--- src/rtl/decode_64b67b_gearbox_pkg.sv ---
// -----------------------------------------------------------------------------
// decode_64b67b_gearbox_pkg
// Shared constants and types for the 64b/67b receive gearbox and its lock FSM.
// Block layout (LSB first on the wire): [63:0] payload, [65:64] sync header,
// [66] inversion flag.
// -----------------------------------------------------------------------------
package decode_64b67b_gearbox_pkg;

   localparam int BLOCK_W   = 67;
   localparam int PAYLOAD_W = 64;
   localparam int HDR_LO    = 64;
   localparam int HDR_HI    = 65;
   localparam int INV_BIT   = 66;

   // Two blocks' worth of storage. Fill is at most 66 before an append and a
   // word is at most 67 bits wide, so the buffer never holds more than 133.
   localparam int BUF_W     = 2 * BLOCK_W;
   localparam int FILL_W    = 8;

   typedef enum logic {
      ST_SYNCING = 1'b0,
      ST_LOCKED  = 1'b1
   } lockState_t;

   // A sync header is good only when its two bits differ.
   function automatic logic isGoodHeader(input logic [1:0] hdr);
      return hdr[1] ^ hdr[0];
   endfunction

endpackage

--- src/rtl/decode_64b67b_gearbox_rx.sv ---
// -----------------------------------------------------------------------------
// gearbox_67b_rx
// Receive gearbox: packs DATA_W-bit words into a bit buffer, hands out one
// 67-bit block whenever enough bits are present, and performs one-bit slips
// for alignment search.
// Ports:
//   i_clk, i_rst   clock and asynchronous active-high reset
//   i_data         input word, bit 0 earliest on the wire
//   i_valid        i_data carries new bits this cycle
//   i_flush        empty the buffer and drop any pending slip
//   i_slipReq      request a one-bit slip (sampled on extraction cycles)
//   o_block        block at the head of the buffer (after this cycle's append)
//   o_blkValid     o_block is extracted this cycle
// -----------------------------------------------------------------------------
module gearbox_67b_rx
   import decode_64b67b_gearbox_pkg::*;
#(
   parameter int DATA_W = 64
)
(
   input  logic               i_clk,
   input  logic               i_rst,
   input  logic [DATA_W-1:0]  i_data,
   input  logic               i_valid,
   input  logic               i_flush,
   input  logic               i_slipReq,
   output logic [BLOCK_W-1:0] o_block,
   output logic               o_blkValid
);

   logic [BUF_W-1:0]  r_buf;
   logic [FILL_W-1:0] r_fill;
   logic              r_slipPending;

   logic [BUF_W-1:0]  w_bufA;
   logic [FILL_W-1:0] w_fillA;
   logic              w_extract;
   logic              w_slip;

   // Append the incoming word just above the current fill level, then decide
   // whether this cycle extracts a block or, failing that, executes a pending
   // slip. Slips only run in cycles with no extraction and at least one bit
   // in the buffer, so a slip never races a block out of the head.
   always_comb begin
      w_bufA  = r_buf;
      w_fillA = r_fill;
      if (i_valid) begin
         w_bufA  = r_buf | (BUF_W'(i_data) << r_fill);
         w_fillA = r_fill + FILL_W'(DATA_W);
      end
      w_extract = !i_flush && (w_fillA >= FILL_W'(BLOCK_W));
      w_slip    = !i_flush && !w_extract && r_slipPending && (w_fillA != '0);
   end

   assign o_block    = w_bufA[BLOCK_W-1:0];
   assign o_blkValid = w_extract;

   // Buffer state. Shifting right always brings zeros in from the top, which
   // keeps every bit above the fill level clear for the next OR-append. A new
   // slip request merges into the single pending flag.
   always_ff @(posedge i_clk or posedge i_rst) begin
      if (i_rst) begin
         r_buf         <= '0;
         r_fill        <= '0;
         r_slipPending <= 1'b0;
      end else if (i_flush) begin
         r_buf         <= '0;
         r_fill        <= '0;
         r_slipPending <= 1'b0;
      end else if (w_extract) begin
         r_buf         <= w_bufA >> BLOCK_W;
         r_fill        <= w_fillA - FILL_W'(BLOCK_W);
         r_slipPending <= r_slipPending | i_slipReq;
      end else if (w_slip) begin
         r_buf         <= w_bufA >> 1;
         r_fill        <= w_fillA - FILL_W'(1);
         r_slipPending <= 1'b0;
      end else begin
         r_buf         <= w_bufA;
         r_fill        <= w_fillA;
      end
   end

endmodule

--- src/rtl/decode_64b67b_gearbox.sv ---
// -----------------------------------------------------------------------------
// decode_64b67b_gearbox
// 64b/67b receive path: gearbox, sync-header lock FSM and registered outputs.
// Ports:
//   USER_CLK, SYSTEM_RESET  clock and asynchronous active-high reset
//   DATA_IN, DATA_IN_VALID  serial stream words, bit 0 earliest
//   PASSTHROUGH             bypass decoding, DATA_IN goes straight out
//   DATA_OUT, HEADER_OUT    decoded payload and sync header, registered
//   DATA_OUT_VALID          one pulse per block (or per passthrough word)
//   LOCKED                  FSM is in the LOCKED state
//   ERR_CNT                 saturating count of bad headers seen while locked
// -----------------------------------------------------------------------------
module decode_64b67b_gearbox
   import decode_64b67b_gearbox_pkg::*;
#(
   parameter int DATA_W    = 64,
   parameter int LOCK_CNT  = 64,
   parameter int WIN_LEN   = 64,
   parameter int ERR_LIMIT = 16
)
(
   input  logic                 USER_CLK,
   input  logic                 SYSTEM_RESET,
   input  logic [DATA_W-1:0]    DATA_IN,
   input  logic                 DATA_IN_VALID,
   input  logic                 PASSTHROUGH,
   output logic [PAYLOAD_W-1:0] DATA_OUT,
   output logic [1:0]           HEADER_OUT,
   output logic                 DATA_OUT_VALID,
   output logic                 LOCKED,
   output logic [15:0]          ERR_CNT
);

   localparam int GOOD_W = $clog2(LOCK_CNT + 1);
   localparam int WIN_W  = $clog2(WIN_LEN + 1);
   localparam int BAD_W  = $clog2(ERR_LIMIT + 1);
   localparam int PT_W   = (DATA_W > PAYLOAD_W) ? DATA_W : PAYLOAD_W;

   lockState_t          r_state;
   logic [GOOD_W-1:0]   r_goodCtr;
   logic [WIN_W-1:0]    r_winCtr;
   logic [BAD_W-1:0]    r_badCtr;
   logic [15:0]         r_errCnt;
   logic [PAYLOAD_W-1:0] r_dataOut;
   logic [1:0]          r_hdrOut;
   logic                r_validOut;

   logic [BLOCK_W-1:0]   w_block;
   logic                 w_blkValid;
   logic                 w_good;
   logic                 w_slipReq;
   logic [PAYLOAD_W-1:0] w_payload;
   logic [PT_W-1:0]      w_ptWide;

   gearbox_67b_rx #(.DATA_W(DATA_W)) u_gearbox (
      .i_clk      (USER_CLK),
      .i_rst      (SYSTEM_RESET),
      .i_data     (DATA_IN),
      .i_valid    (DATA_IN_VALID),
      .i_flush    (PASSTHROUGH),
      .i_slipReq  (w_slipReq),
      .o_block    (w_block),
      .o_blkValid (w_blkValid)
   );

   // Only a bad block seen while still searching for alignment asks the
   // gearbox to slip; errors while locked are counted instead.
   assign w_good    = isGoodHeader(w_block[HDR_HI:HDR_LO]);
   assign w_slipReq = w_blkValid && (r_state == ST_SYNCING) && !w_good;
   assign w_payload = w_block[INV_BIT] ? ~w_block[PAYLOAD_W-1:0]
                                       : w_block[PAYLOAD_W-1:0];
   assign w_ptWide  = PT_W'(DATA_IN);

   // Lock FSM. In SYNCING, LOCK_CNT consecutive good headers lock. In LOCKED,
   // blocks are grouped into windows of WIN_LEN; reaching ERR_LIMIT bad headers
   // inside a window unlocks, and that check is made before the end-of-window
   // clear so a limit hit on the last block still unlocks.
   always_ff @(posedge USER_CLK or posedge SYSTEM_RESET) begin
      if (SYSTEM_RESET) begin
         r_state   <= ST_SYNCING;
         r_goodCtr <= '0;
         r_winCtr  <= '0;
         r_badCtr  <= '0;
         r_errCnt  <= '0;
      end else if (PASSTHROUGH) begin
         r_state   <= ST_SYNCING;
         r_goodCtr <= '0;
         r_winCtr  <= '0;
         r_badCtr  <= '0;
      end else if (w_blkValid) begin
         case (r_state)
            ST_SYNCING: begin
               if (!w_good) begin
                  r_goodCtr <= '0;
               end else if (r_goodCtr == GOOD_W'(LOCK_CNT - 1)) begin
                  r_state   <= ST_LOCKED;
                  r_goodCtr <= '0;
                  r_winCtr  <= '0;
                  r_badCtr  <= '0;
               end else begin
                  r_goodCtr <= r_goodCtr + GOOD_W'(1);
               end
            end
            ST_LOCKED: begin
               if (!w_good && (r_errCnt != 16'hFFFF)) begin
                  r_errCnt <= r_errCnt + 16'd1;
               end
               if (!w_good && (r_badCtr == BAD_W'(ERR_LIMIT - 1))) begin
                  r_state   <= ST_SYNCING;
                  r_goodCtr <= '0;
                  r_winCtr  <= '0;
                  r_badCtr  <= '0;
               end else if (r_winCtr == WIN_W'(WIN_LEN - 1)) begin
                  r_winCtr  <= '0;
                  r_badCtr  <= '0;
               end else begin
                  r_winCtr  <= r_winCtr + WIN_W'(1);
                  if (!w_good) begin
                     r_badCtr <= r_badCtr + BAD_W'(1);
                  end
               end
            end
            default: r_state <= ST_SYNCING;
         endcase
      end
   end

   // Output registers. Passthrough mirrors the input word one cycle later;
   // otherwise each extracted block is presented once with its header, and
   // the data holds between blocks.
   always_ff @(posedge USER_CLK or posedge SYSTEM_RESET) begin
      if (SYSTEM_RESET) begin
         r_dataOut  <= '0;
         r_hdrOut   <= '0;
         r_validOut <= 1'b0;
      end else if (PASSTHROUGH) begin
         r_dataOut  <= w_ptWide[PAYLOAD_W-1:0];
         r_hdrOut   <= 2'b00;
         r_validOut <= DATA_IN_VALID;
      end else begin
         r_validOut <= w_blkValid;
         if (w_blkValid) begin
            r_dataOut <= w_payload;
            r_hdrOut  <= w_block[HDR_HI:HDR_LO];
         end
      end
   end

   assign DATA_OUT       = r_dataOut;
   assign HEADER_OUT     = r_hdrOut;
   assign DATA_OUT_VALID = r_validOut;
   assign LOCKED         = (r_state == ST_LOCKED);
   assign ERR_CNT        = r_errCnt;

endmodule

--- config.mk ---
export PLATFORM = ihp-sg13g2
export DESIGN_NAME = decode_64b67b_gearbox
export DESIGN_NICKNAME = d
export VERILOG_FILES = /design/src/rtl/decode_64b67b_gearbox_pkg.sv /design/src/rtl/decode_64b67b_gearbox_rx.sv /design/src/rtl/decode_64b67b_gearbox.sv
export SDC_FILE = /design/constraint.sdc
export NUM_CORES = 1
export LEC_CHECK = 0
export ABC_AREA = 1
export BUFFER_PORTS_ARGS = -buffer_cell sg13g2_buf_1
export CAP_MARGIN = 20
export CELL_PAD_IN_SITES_DETAIL_PLACEMENT = 1
export CELL_PAD_IN_SITES_GLOBAL_PLACEMENT = 2
export CORE_ASPECT_RATIO = 0.8
export CORE_MARGIN = 30
export CORE_UTILIZATION = 34
export DETAILED_ROUTE_END_ITERATION = 10
export GPL_TIMING_DRIVEN = 0
export PLACE_DENSITY_LB_ADDON = 0.08
export SLEW_MARGIN = 20
export SYNTH_ARGS = -nofsm -noshare
export SYNTH_HDL_FRONTEND = slang
export SYNTH_HIERARCHICAL = 1
export SYNTH_SLANG_ARGS = --single-unit
--- constraint.sdc ---
create_clock -name USER_CLK -period 4.1 [get_ports USER_CLK]
set_clock_uncertainty 0.15 [all_clocks]
set_input_delay 0.615 -clock USER_CLK [delete_from_list [all_inputs] [get_ports USER_CLK]]
set_output_delay 0.615 -clock USER_CLK [all_outputs]
set_load 0.02 [all_outputs]
; Word-level counts from Yosys, hierarchy flattened
; Cells that the tools add are included.
[totals]
reg_bits = 246
inputBits = 68
output_inout_bits = 84
word_cells = 96
[op_classes]
n_addsub = 7
magnitude_cmp = 1
n_eq_ne = 8
shift = 1
mux = 44
bitwise = 6
reduce_logical = 18
[ops]
columns = cell, count
row1 = 2-to-1 mux 134 bit, 4
row2 = 2-to-1 mux 64 bit, 3
row3 = OR 134 bit, 1
row4 = left shift 64 x 8 -> 134 bit, 1
row5 = 2-to-1 mux 7 bit, 11
row6 = inverter 64 bit, 1
row7 = 2-to-1 mux 5 bit, 7
row8 = 2-to-1 mux 8 bit, 4
row9 = case mux 7 bit (2 select lines), 2
row10 = "adder 16 x 1 -> 16 bit, second input constant", 1
row11 = "!= test 16 bit, second input constant", 1
row12 = "adder 7 x 1 -> 7 bit, second input constant", 2
row13 = "equality test 7 x 6 -> 1 bit, second input constant", 2
row14 = case mux 5 bit (2 select lines), 1
row15 = 2-to-1 mux 1 bit, 9
row16 = "adder 8 x 7 -> 8 bit, second input constant", 1
row17 = "greater-or-equal comparator 8 x 7 -> 1 bit, second input constant", 1
row18 = logical AND 1 bit, 8
row19 = AND reduction 4 bit, 2
row20 = nonzero test 8 bit, 1
row21 = "subtractor 8 x 1 -> 8 bit, second input constant", 1
row22 = "subtractor 8 x 7 -> 8 bit, second input constant", 1
row23 = "!= test 3 x 2 -> 1 bit, second input constant", 2
row24 = "adder 5 x 1 -> 5 bit, second input constant", 1
row25 = other kinds (13), 17

; Longest topological paths before layout
; Gate-level depths: netlist (run 1).
[depth]
depth_word = 11
depth_mapped = 22
depth_no_buf = 19

; By module
; Netlist (run 1), hierarchy kept.
[by_module_without_submodules]
columns = module, n_inst, cells_each, area_per_inst_um2, seq_area_each_um2
row1 = gearbox_67b_rx, 1, 2239, 25438.5, 7005.4
row2 = decode_64b67b_gearbox, 1, 535, 9296.2, 5045.8

; Worst setup path after synthesis (run 1)
; OpenSTA, ideal clock, no wires.
[synth_timing]
kind = input to register
start = input port DATA_IN[63]
end = register r_goodCtr[1]
setup_ns = 0.122
t_arrival_ns = 2.136
t_required_ns = 3.828
slack_ns = 1.692
path_stages = 18
n_path_buf = 0
cell_sequence = inv_1 -> o21ai_1 -> nand3_1 -> nand3_1 -> nand2_1 -> nand2_1 -> nand3_1 -> nand3_1 -> nand2_1 -> nand2_2 -> xor2_1 -> o21ai_1 -> inv_1 -> nor2_1 -> inv_1 -> nor2b_1 -> nor2_1 -> nor2_1
[synth_between]
elab_chain_cells = 8
elab_cells_between_ends = 12
classes_between = eq/ne: 1 / shift: 1 / mux: 5 / bitwise: 2 / reduce/logical: 3
[synth_lines]
columns = element, line
row1 = start: declaration, decode_64b67b_gearbox.sv:24  ; input logic [DATA_W-1:0] DATA_IN,
row2 = left shift 64 x 8 -> 134 bit (*), decode_64b67b_gearbox_rx.sv:48  ; w_bufA = r_buf | (BUF_W'(i_data) << r_fill);
row3 = OR 134 bit (*), decode_64b67b_gearbox_rx.sv:48
row4 = 2-to-1 mux 134 bit (*), decode_64b67b_gearbox_rx.sv:47  ; if (i_valid) begin
row5 = named net w_block[64], decode_64b67b_gearbox.sv:48  ; logic [BLOCK_W-1:0] w_block;
row6 = bitwise XOR 1 bit (*), decode_64b67b_gearbox_pkg.sv:27  ; return hdr[1] ^ hdr[0];
row7 = 2-to-1 mux 7 bit / logical NOT 1 bit (equally long branches), n/a
row8 = case mux 7 bit (2 select lines) / logical AND 1 bit (equally long branches), "decode_64b67b_gearbox.sv:91, decode_64b67b_gearbox.sv:108"
row9 = 2-to-1 mux 7 bit / != test 3 x 2 -> 1 bit (equally long branches), n/a
row10 = 2-to-1 mux 7 bit / AND reduction 2 bit (equally long branches), n/a
row11 = end signal: assignment, decode_64b67b_gearbox.sv:101  ; r_goodCtr <= r_goodCtr + GOOD_W'(1);
row12 = end: declaration, decode_64b67b_gearbox.sv:40  ; logic [GOOD_W-1:0] r_goodCtr;
; Mark *: on every way through the listed nets, which the timed path passes. The rest lies on a longest branch. The select of a mux whose other input is x is not followed.
; A chain may end at the register's enable or synchronous reset.

; Worst setup path after layout (run 1)
[layout_timing]
start = register u_gearbox.r_fill[2]
end = register r_dataOut[4] (netlist: DATA_OUT[4])
[layout_between]
elab_cells_between_ends = 12
classes_between = add/sub: 1 / order compare: 1 / shift: 1 / mux: 5 / bitwise: 2 / reduce/logical: 2
[layout_rtl]
columns = element, line
row1 = start: declaration, decode_64b67b_gearbox_rx.sv:32  ; logic [FILL_W-1:0] r_fill;
row2 = start signal: assignment, decode_64b67b_gearbox_rx.sv:72  ; r_fill <= w_fillA - FILL_W'(BLOCK_W);
row3 = start signal: assignment, decode_64b67b_gearbox_rx.sv:76  ; r_fill <= w_fillA - FILL_W'(1);
row4 = start signal: assignment, decode_64b67b_gearbox_rx.sv:80  ; r_fill <= w_fillA;
row5 = adder 8 x 7 -> 8 bit, decode_64b67b_gearbox_rx.sv:49  ; w_fillA = r_fill + FILL_W'(DATA_W);
row6 = 2-to-1 mux 8 bit (*), decode_64b67b_gearbox_rx.sv:47
row7 = greater-or-equal comparator 8 x 7 -> 1 bit (*), decode_64b67b_gearbox_rx.sv:51  ; w_extract = !i_flush && (w_fillA >= FILL_W'(BLOCK_W));
row8 = logical AND 1 bit (*), decode_64b67b_gearbox_rx.sv:51
row9 = named net w_blkValid, decode_64b67b_gearbox.sv:49  ; logic w_blkValid;
row10 = nonzero test 2 bit (no source line) (*), n/a
row11 = end signal: assignment, decode_64b67b_gearbox.sv:137  ; r_dataOut <= w_ptWide[PAYLOAD_W-1:0];
row12 = end signal: assignment, decode_64b67b_gearbox.sv:143  ; r_dataOut <= w_payload;
row13 = end: declaration, decode_64b67b_gearbox.sv:44  ; logic [PAYLOAD_W-1:0] r_dataOut;
; Marked as above.

==> run metrics, run 1 <==
status finished, violations left; violated checks fanout limit; Mapped Cells 2774; register area share after synthesis between 30% and 40%; Slew Limit Fails 0; vias 22670; global-route wire length before repair around 220000 µm; Leak 3.749 µW; die height roughly 350 µm; Via density just over 7; Worst Hold Path EP r_winCtr[6]$_DFFE_PP0P_; CTS tree built; Hold-fix buffers, CTS 0; Final setup viols 0; RD Place Congestion approximately 0.62; GRT Resource Usage Total 14.58%; Clk Latency, worst-skew pair approximately 290 ps; DR WL/cell slightly above 50 µm; Starting DRT DRC Count 1769; Yosys warning count 4; DRC violations left 0; kind of critical path flip-flop to flip-flop; Row Count 75; Hold Startpoint r_winCtr[6]$_DFFE_PP0P_; Post-Syn Area 34740 µm²; max_cap viols 0; post-synthesis register bit count 246; FF-to-FF setup slack 150 ps; Post-DRT Antenna Nets 0; Hold Crit Class flip-flop to flip-flop; final hold violation count 0; syn_area_per_cell approximately 13 µm²; total negative slack 0 ps; multiplexer share of the synthesized area 0%; Critical R2R Launch u_gearbox/r_fill[2]$_DFFE_PP0P_; worst-path fanout max 11; RSZ-0062 raised after global routing no; largest net degree at the start of global routing 11; Die W approximately 420 µm; crit path DAT around 4000 ps; Compound-Gate Fraction of Synth Area roughly 11%; Remaining Overflow, GRT 0; WP data required around 4000 ps; Max VDD drop approximately 11 mV; Top FF cell, synth dfrbpq_1; CP Launch Type flip-flop; antenna violations before repair 1; final WL about 170000 µm; I/O Pins ~150; H-tree levels 3; Pre-antenna DRT Iters 5; CTS sink count about 250; initial core utilization 34.31%; Tcrit/Tclk final 96.43%; placed cells around 3200; Synth area leaders dfrbpq_1 35%, nand2_1 18%, nand3_1 17%, o21ai_1 3.6%, a22oi_1 3.1%; share of synthesized cell area in and, or, nand and nor gates between 40% and 50%; clk buf depth 3; Synth top area share 34.70%; most common cell in the netlist nand2_1; most common library cells after synthesis 851 x nand2_1, 638 x nand3_1, 246 x dfrbpq_1, 136 x o21ai_1, 105 x inv_1; post-synthesis cell type count 34; Port Buf Inserts 150; post-layout util 39.03%; max-fanout violation count 1; HPWL Detailed 144400 µm; Num CTS Buffers 40; die area ~140000 µm²; CP Capture Type flip-flop; Synth area leader dfrbpq_1; fin nets ~3300; worst hold stages 2; Clock transition at path regs 30 ps; CTS Root Cell buf_16; fin cells approximately 3200; Synth Net Count between 2000 and 3000; Slew headroom around 78%; actual slew at the worst max-slew pin around 560 ps; fillcell total between 7000 and 8000; Reg2Reg Depth 23; Tap Cells 0; Core Box Area 101200 µm²; post-synthesis xor/xnor area fraction about 3.2%; main combinational cell family by area after synthesis simple AND/OR/NAND/NOR gates; fmax 0.2529 GHz; power per cell area approximately 400 nW/µm²; vias in the first global route ~23000; share of cells above drive strength 1 a little under a tenth; Tmin final a little under 4000 ps; Critical R2R Capture DATA_OUT[4]$_DFFE_PP0P_; Area growth syn-to-layout 13.76%
power breakdown:
group          switching (µW)  internal (µW)  total, µW
registers                 170           4220       4390
clock network             824           1460       2280
logic                    6530           2570       9100
layout by cell type (no fill, tap or decap):
cell type / instances
nor2b_2: 1
and2_1: 8
nor2_1: 65
nor4_1: 1
or2_1: 2
a21oi_1: 69
buf_8: 26
nand3_1: 638
nor2b_1: 9
a21o_1: 58
nand2b_1: 71
dfrbpq_1: 246
nor3_1: 10
a221oi_1: 3
xor2_1: 5
buf_2: 67
nand2_2: 56
inv_2: 10
inv_4: 3
inv_1: 107
inv_8: 1
nor3_2: 3
a21oi_2: 2
nor2_2: 12
a22oi_1: 100
buf_16: 47
buf_4: 46
buf_1: 454
nand2b_2: 23
xnor2_1: 71
nand4_1: 5
antennanp: 3
and3_1: 2
o21ai_1: 136
nand2_1: 851
sequential cells by signal, summed over array words and instances (netlist names):
| register | cells |
|---|---|
| HEADER_OUT | 2 |
| DATA_OUT | 64 |
| u_gearbox/r_buf | 134 |
| r_winCtr | 7 |
| LOCKED | 1 |
| ERR_CNT | 16 |
| u_gearbox/r_fill | 8 |
| r_badCtr | 5 |
| r_goodCtr | 7 |
| u_gearbox/r_slipPending | 1 |
| DATA_OUT_VALID | 1 |
routing by layer:
layer	vias to the layer above	wire [µm]	part of all wire, %	GRT usage [%]
Metal1	10340	-	-	-
Metal2	11170	67510	41	28.36
Metal3	1027	85620	51	27.54
Metal4	133	8658	5.2	1.011
Metal5	-	4498	2.7	1.292
layout make-up:
cell class	instances	area (µm²)	area share [%]
antenna	3	16.33	0.04132
buffer	207	2555	6.464
clock buffer	41	1860	4.706
clock inverter	2	10.89	0.02755
inverter	119	694.9	1.758
multi-input combinational	2201	19430	49.17
sequential	246	12050	30.49
timing repair buffer	392	2901	7.341
critical path: stages (launching register included):
cell	delay [ps]
dfrbpq_1	190
buf_8	80
buf_1	180
nor2_2	190
nand2_2	100
inv_2	80
nand2_2	80
nand2_1	70
nand2_2	80
nand2_1	50
buf_4	90
inv_1	40
buf_4	70
buf_4	80
buf_2	100
buf_1	250
nor2_1	100
buf_1	450
buf_1	260
buf_1	410
buf_1	220
buf_1	270
a22oi_1	130
o21ai_1	60
what timing repair did:
item	4_1_cts	5_1_grt
endpoints found under the setup margin	49	66
setup buffers	0	6
gates resized for setup	5	8
pin swaps	0	3
through the flow:
step	worst slack, ps	instance area (µm²)	hold slack, ps	total power [µW]
2_1_floorplan	687.8	34740	96.33	9271
3_3_place_gp	-694.8	35830	105.2	12590
3_5_place_dp	-241.1	37530	112.3	13130
4_1_cts	37.07	39410	119.8	15430
5_1_grt	0.5294	39500	130.7	16360
6_report	146.5	39520	116.7	15770
cell families (layout without fill, tap and decap cells):
kind of cell              after synthesis  after routing
and+or+nand+nor                      1757           1757
xor gates and xnor gates               76             76
DFF                                   246            246
buffers and inverters                 327            761
other                                   0              3
AOI/OAI and AO/OA                     368            368
how the worst max path moves through the flow:
stage                                               start                       endpoint  slack, ps
after floorplan                              SYSTEM_RESET   u_gearbox/r_buf[0]$_DFF_PP0_        690
after global placement                       SYSTEM_RESET  u_gearbox/r_buf[38]$_DFF_PP0_       -690
after detailed placement  u_gearbox/r_fill[0]$_DFFE_PP0P_       DATA_OUT[31]$_DFFE_PP0P_       -240
after CTS                 u_gearbox/r_fill[2]$_DFFE_PP0P_       DATA_OUT[31]$_DFFE_PP0P_         40
after global routing      u_gearbox/r_fill[1]$_DFFE_PP0P_       r_goodCtr[5]$_DFFE_PP0P_        0.5
final                     u_gearbox/r_fill[2]$_DFFE_PP0P_        DATA_OUT[4]$_DFFE_PP0P_        150
Note: power is estimated with default switching activity, not from simulation.
==> inputs of run 2 (changes only) <==
Settings changed: ABC_AREA 1 to default.
==> run 2 against run 1 <==
  * The flow now finishes without violations
  * First-iteration DRC count increased by 17%
  * Combinational power grew 9.0%
  * Core utilization fell by 0.43 points
  * Register-to-register slack worse by 30 ps
  * Die area increased by 1.2%
  * Critical path depth shrank 3
  * Sequential share of layout area decreased by 0.27 points
  * Hold slack about the same
  * Sequential power fell by 0.9%
==> run metrics, run 2 <==
RD Place Congestion 0.5884 (was 0.6179); kind of critical path flip-flop to flip-flop (unchanged); Core Box Area 103300 µm² (was 101200 µm²); most common cell in the netlist o21ai_1 (was nand2_1); Area growth syn-to-layout 13.11% (was 13.76%); I/O Pins 152 (unchanged); DR WL Metal3 84290 µm (was 85620 µm); worst hold stages 2 (unchanged); Top reg by flops u_gearbox/r_buf (unchanged); fin nets 2730 (was 3275); Via density 7.919 (was 7.061); Port Buf Inserts 150 (unchanged); power per cell area 416.1 nW/µm² (was 399.1 nW/µm²); Flop pwr share 26.2% (was 27.8%); fmax 0.2511 GHz (was 0.2529 GHz); area occupied by multi-input gates 20070 µm² (was 19430 µm²); die area 146200 µm² (was 144400 µm²); syn_area_per_cell 15.66 µm² (was 12.52 µm²); Reg2Reg Depth 20 (was 23); max-fanout violation count 0 (was 1); Post-Syn Area 35250 µm² (was 34740 µm²); Pint 9022 µW (was 8246 µW); most frequent cells in the layout 516 x buf_1, 258 x o21ai_1, 246 x dfrbpq_1 (was 851 x nand2_1, 638 x nand3_1, 454 x buf_1); Num CTS Buffers 40 (unchanged); Final setup viols 0 (unchanged); Tap Cells 0 (unchanged); CP Launch Type flip-flop (unchanged); crit path DAT 3980 ps (was 3950 ps); CTS sink count 246 (unchanged); post-synthesis cell type count 39 (was 34); Synth area leaders dfrbpq_1 34%, mux4_1 11%, mux2_1 7.2%, o21ai_1 6.6%, nand2_1 4.9% (was dfrbpq_1 35%, nand2_1 18%, nand3_1 17%, o21ai_1 3.6%, a22oi_1 3.1%); FF/Latch Area 12050 µm² (unchanged); Remaining Overflow, GRT 0 (unchanged); largest net degree at the start of global routing 9 (was 11); sw frac 45.60% (was 47.69%); FF-to-FF setup slack 120 ps (was 150 ps); Hold-fix buffers, CTS 0 (unchanged); Mapped Cells 2251 (was 2774); Max VDD drop 8.560 mV (was 10.58 mV); vias in the first global route 21190 (was 23040); die height 348 µm (was 345.9 µm); clk buf depth 3 (unchanged); Top FF cell, synth dfrbpq_1 (unchanged); Pwr Total 16590 µW (was 15770 µW); H-tree levels 3 (unchanged); Synth top area share 34.19% (was 34.70%); post-synthesis register bit count 246 (unchanged); final WL 165900 µm (was 166300 µm); Metal2 WL 68010 µm (was 67510 µm); status finished clean (was finished, violations left); Leak 3.951 µW (was 3.749 µW); final hold violation count 0 (unchanged); most common cell after layout, fill and taps aside buf_1 (was nand2_1); antenna violations before repair 0 (was 1); GRT Resource Usage Total 14.26% (was 14.58%); DRC violations left 0 (unchanged); Synth area leader dfrbpq_1 (unchanged); CTS Root Cell buf_16 (unchanged); Net Sw Power 7564 µW (was 7521 µW); CP Capture Type flip-flop (unchanged); Tcrit/Tclk final 97.13% (was 96.43%); Pre-antenna DRT Iters 7 (was 5); Comb power frac 59.8% (was 57.7%); CTS tree built (unchanged); Tmin final 3982 ps (was 3954 ps); DR WL/cell 62.33 µm (was 51.79 µm); initial core utilization 34.13% (was 34.31%); worst-path fanout max 8 (was 11); register area share after synthesis 34.19% (was 34.70%); Metal4 WL 11040 µm (was 8658 µm); actual slew at the worst max-slew pin 701.7 ps (was 557.2 ps); Largest register FFs 134 (unchanged); Hold Crit Class flip-flop to flip-flop (unchanged); Synth Net Count 2319 (was 2842); most common library cells after synthesis 258 x o21ai_1, 246 x dfrbpq_1, 239 x nand2_1, 182 x a21oi_1, 179 x nor2_1 (was 851 x nand2_1, 638 x nand3_1, 246 x dfrbpq_1, 136 x o21ai_1, 105 x inv_1); HPWL Detailed 139600 µm (was 144400 µm); Clock transition at path regs 30 ps (about the same); max_cap viols 0 (unchanged); clock network power share 14.0% (was 14.5%); Starting DRT DRC Count 2067 (was 1769); Post-DRT Antenna Nets 0 (unchanged); Row Count 76 (was 75); RSZ-0062 raised after global routing no (unchanged); global-route wire length before repair 217900 µm (was 221800 µm); Top Metal Used Metal5 (unchanged); Die W 420.0 µm (was 417.4 µm); Slew headroom 72.01% (was 77.78%); Critical R2R Capture ERR_CNT[4]$_DFFE_PP0P_ (was DATA_OUT[4]$_DFFE_PP0P_); vias 21080 (was 22670); Hold Startpoint r_badCtr[4]$_DFFE_PP0P_ (was r_winCtr[6]$_DFFE_PP0P_); Slew Limit Fails 0 (unchanged); fillcell total 7339 (was 7615); Critical R2R Launch u_gearbox/r_fill[0]$_DFFE_PP0P_ (was u_gearbox/r_fill[2]$_DFFE_PP0P_); Ant. Diodes 0 (was 3); Clk Latency, worst-skew pair 280 ps (was 290 ps); share of cells above drive strength 1 7.588% (was 9.258%); Yosys warning count 4 (unchanged); WP data required 4100 ps (about the same); Worst Hold Path EP r_badCtr[4]$_DFFE_PP0P_ (was r_winCtr[6]$_DFFE_PP0P_); post-layout util 38.61% (was 39.03%)
-- run 2: how the worst max path moves through the flow --
stage | end | cells after the start | startpoint
CTS | ERR_CNT[4]$_DFFE_PP0P_ | 21 | u_gearbox/r_fill[1]$_DFFE_PP0P_
global placement | u_gearbox/r_buf[21]$_DFF_PP0_ | 2 | SYSTEM_RESET
floorplan | u_gearbox/r_buf[0]$_DFF_PP0_ | 1 | SYSTEM_RESET
detailed placement | DATA_OUT[49]$_DFFE_PP0P_ | 19 | u_gearbox/r_fill[0]$_DFFE_PP0P_
global route | r_badCtr[4]$_DFFE_PP0P_ | 21 | u_gearbox/r_fill[1]$_DFFE_PP0P_
finish | ERR_CNT[4]$_DFFE_PP0P_ | 20 | u_gearbox/r_fill[0]$_DFFE_PP0P_
-- run 2: cell type report --
class                      count  share of cell area (%)
inverter                      61                  0.8464
clock inverter                 1                 0.01820
buffer                       276                   7.067
timing repair buffer         369                   6.839
clock buffer                  41                   4.664
sequential                   246                   30.22
multi-input combinational   1668                   50.34
-- run 2: critical path, cell delays in order, from the launching register on --
cell	delay (ps)
dfrbpq_1	210
buf_16	100
buf_16	70
buf_2	180
inv_2	110
buf_4	140
buf_1	370
mux4_1	420
mux4_1	340
mux2_1	220
a221oi_1	180
buf_2	150
inv_2	100
xor2_1	120
buf_2	90
buf_1	180
buf_1	140
buf_1	170
nor4_2	200
o21ai_1	80
mux2_1	120
-- run 2: per-stage QoR --
step	setup slack [ps]	cell area [µm²]	TNS, ps	std cells	hold WS [ps]
6_report	117.9	39870	0	2662	116.3
5_1_grt	8.585	39870	0	2662	131.5
2_1_floorplan	687.8	35250	0	2251	93.52
3_5_place_dp	-493.7	37890	-22860	2614	107.8
4_1_cts	52.28	39810	0	2660	116.8
3_3_place_gp	-693.3	36340	-90950	2401	110.5
-- run 2: repair_timing --
action | in CTS | in global routing
setup buffers | 4 | 2
resized for setup | 7 | 10
pin swaps | 1 | 2
endpoints found under the setup margin | 91 | 13
-- run 2: per-layer routing --
layer,track usage (%),vias up
Metal3,26.40,1128
Metal4,1.494,109
Metal2,28.72,10670
Metal1,-,9175
Metal5,0.6095,-
-- run 2: kinds of logic (layout without fill, tap and decap cells) --
group	after synthesis	in the layout	share of synthesized area, %
multiplexers	246	246	18.31
AND/OR/NAND/NOR	687	687	16.46
buffers and inverters	337	748	8.946
flip-flops	246	246	34.19
XOR/XNOR	70	70	2.883
AO/OA/AOI/OAI	665	665	19.22
-- run 2: power groups by stage --
stage / clock, µW / combinational, µW / sequential [µW]
final: 2320 / 9920 / 4350
after global routing: 2400 / 10200 / 4390
after CTS: 2300 / 9510 / 4350
after detailed placement: 0 / 9430 / 4370
after global placement: 0 / 9060 / 4400
after floorplan: 0 / 5410 / 4460
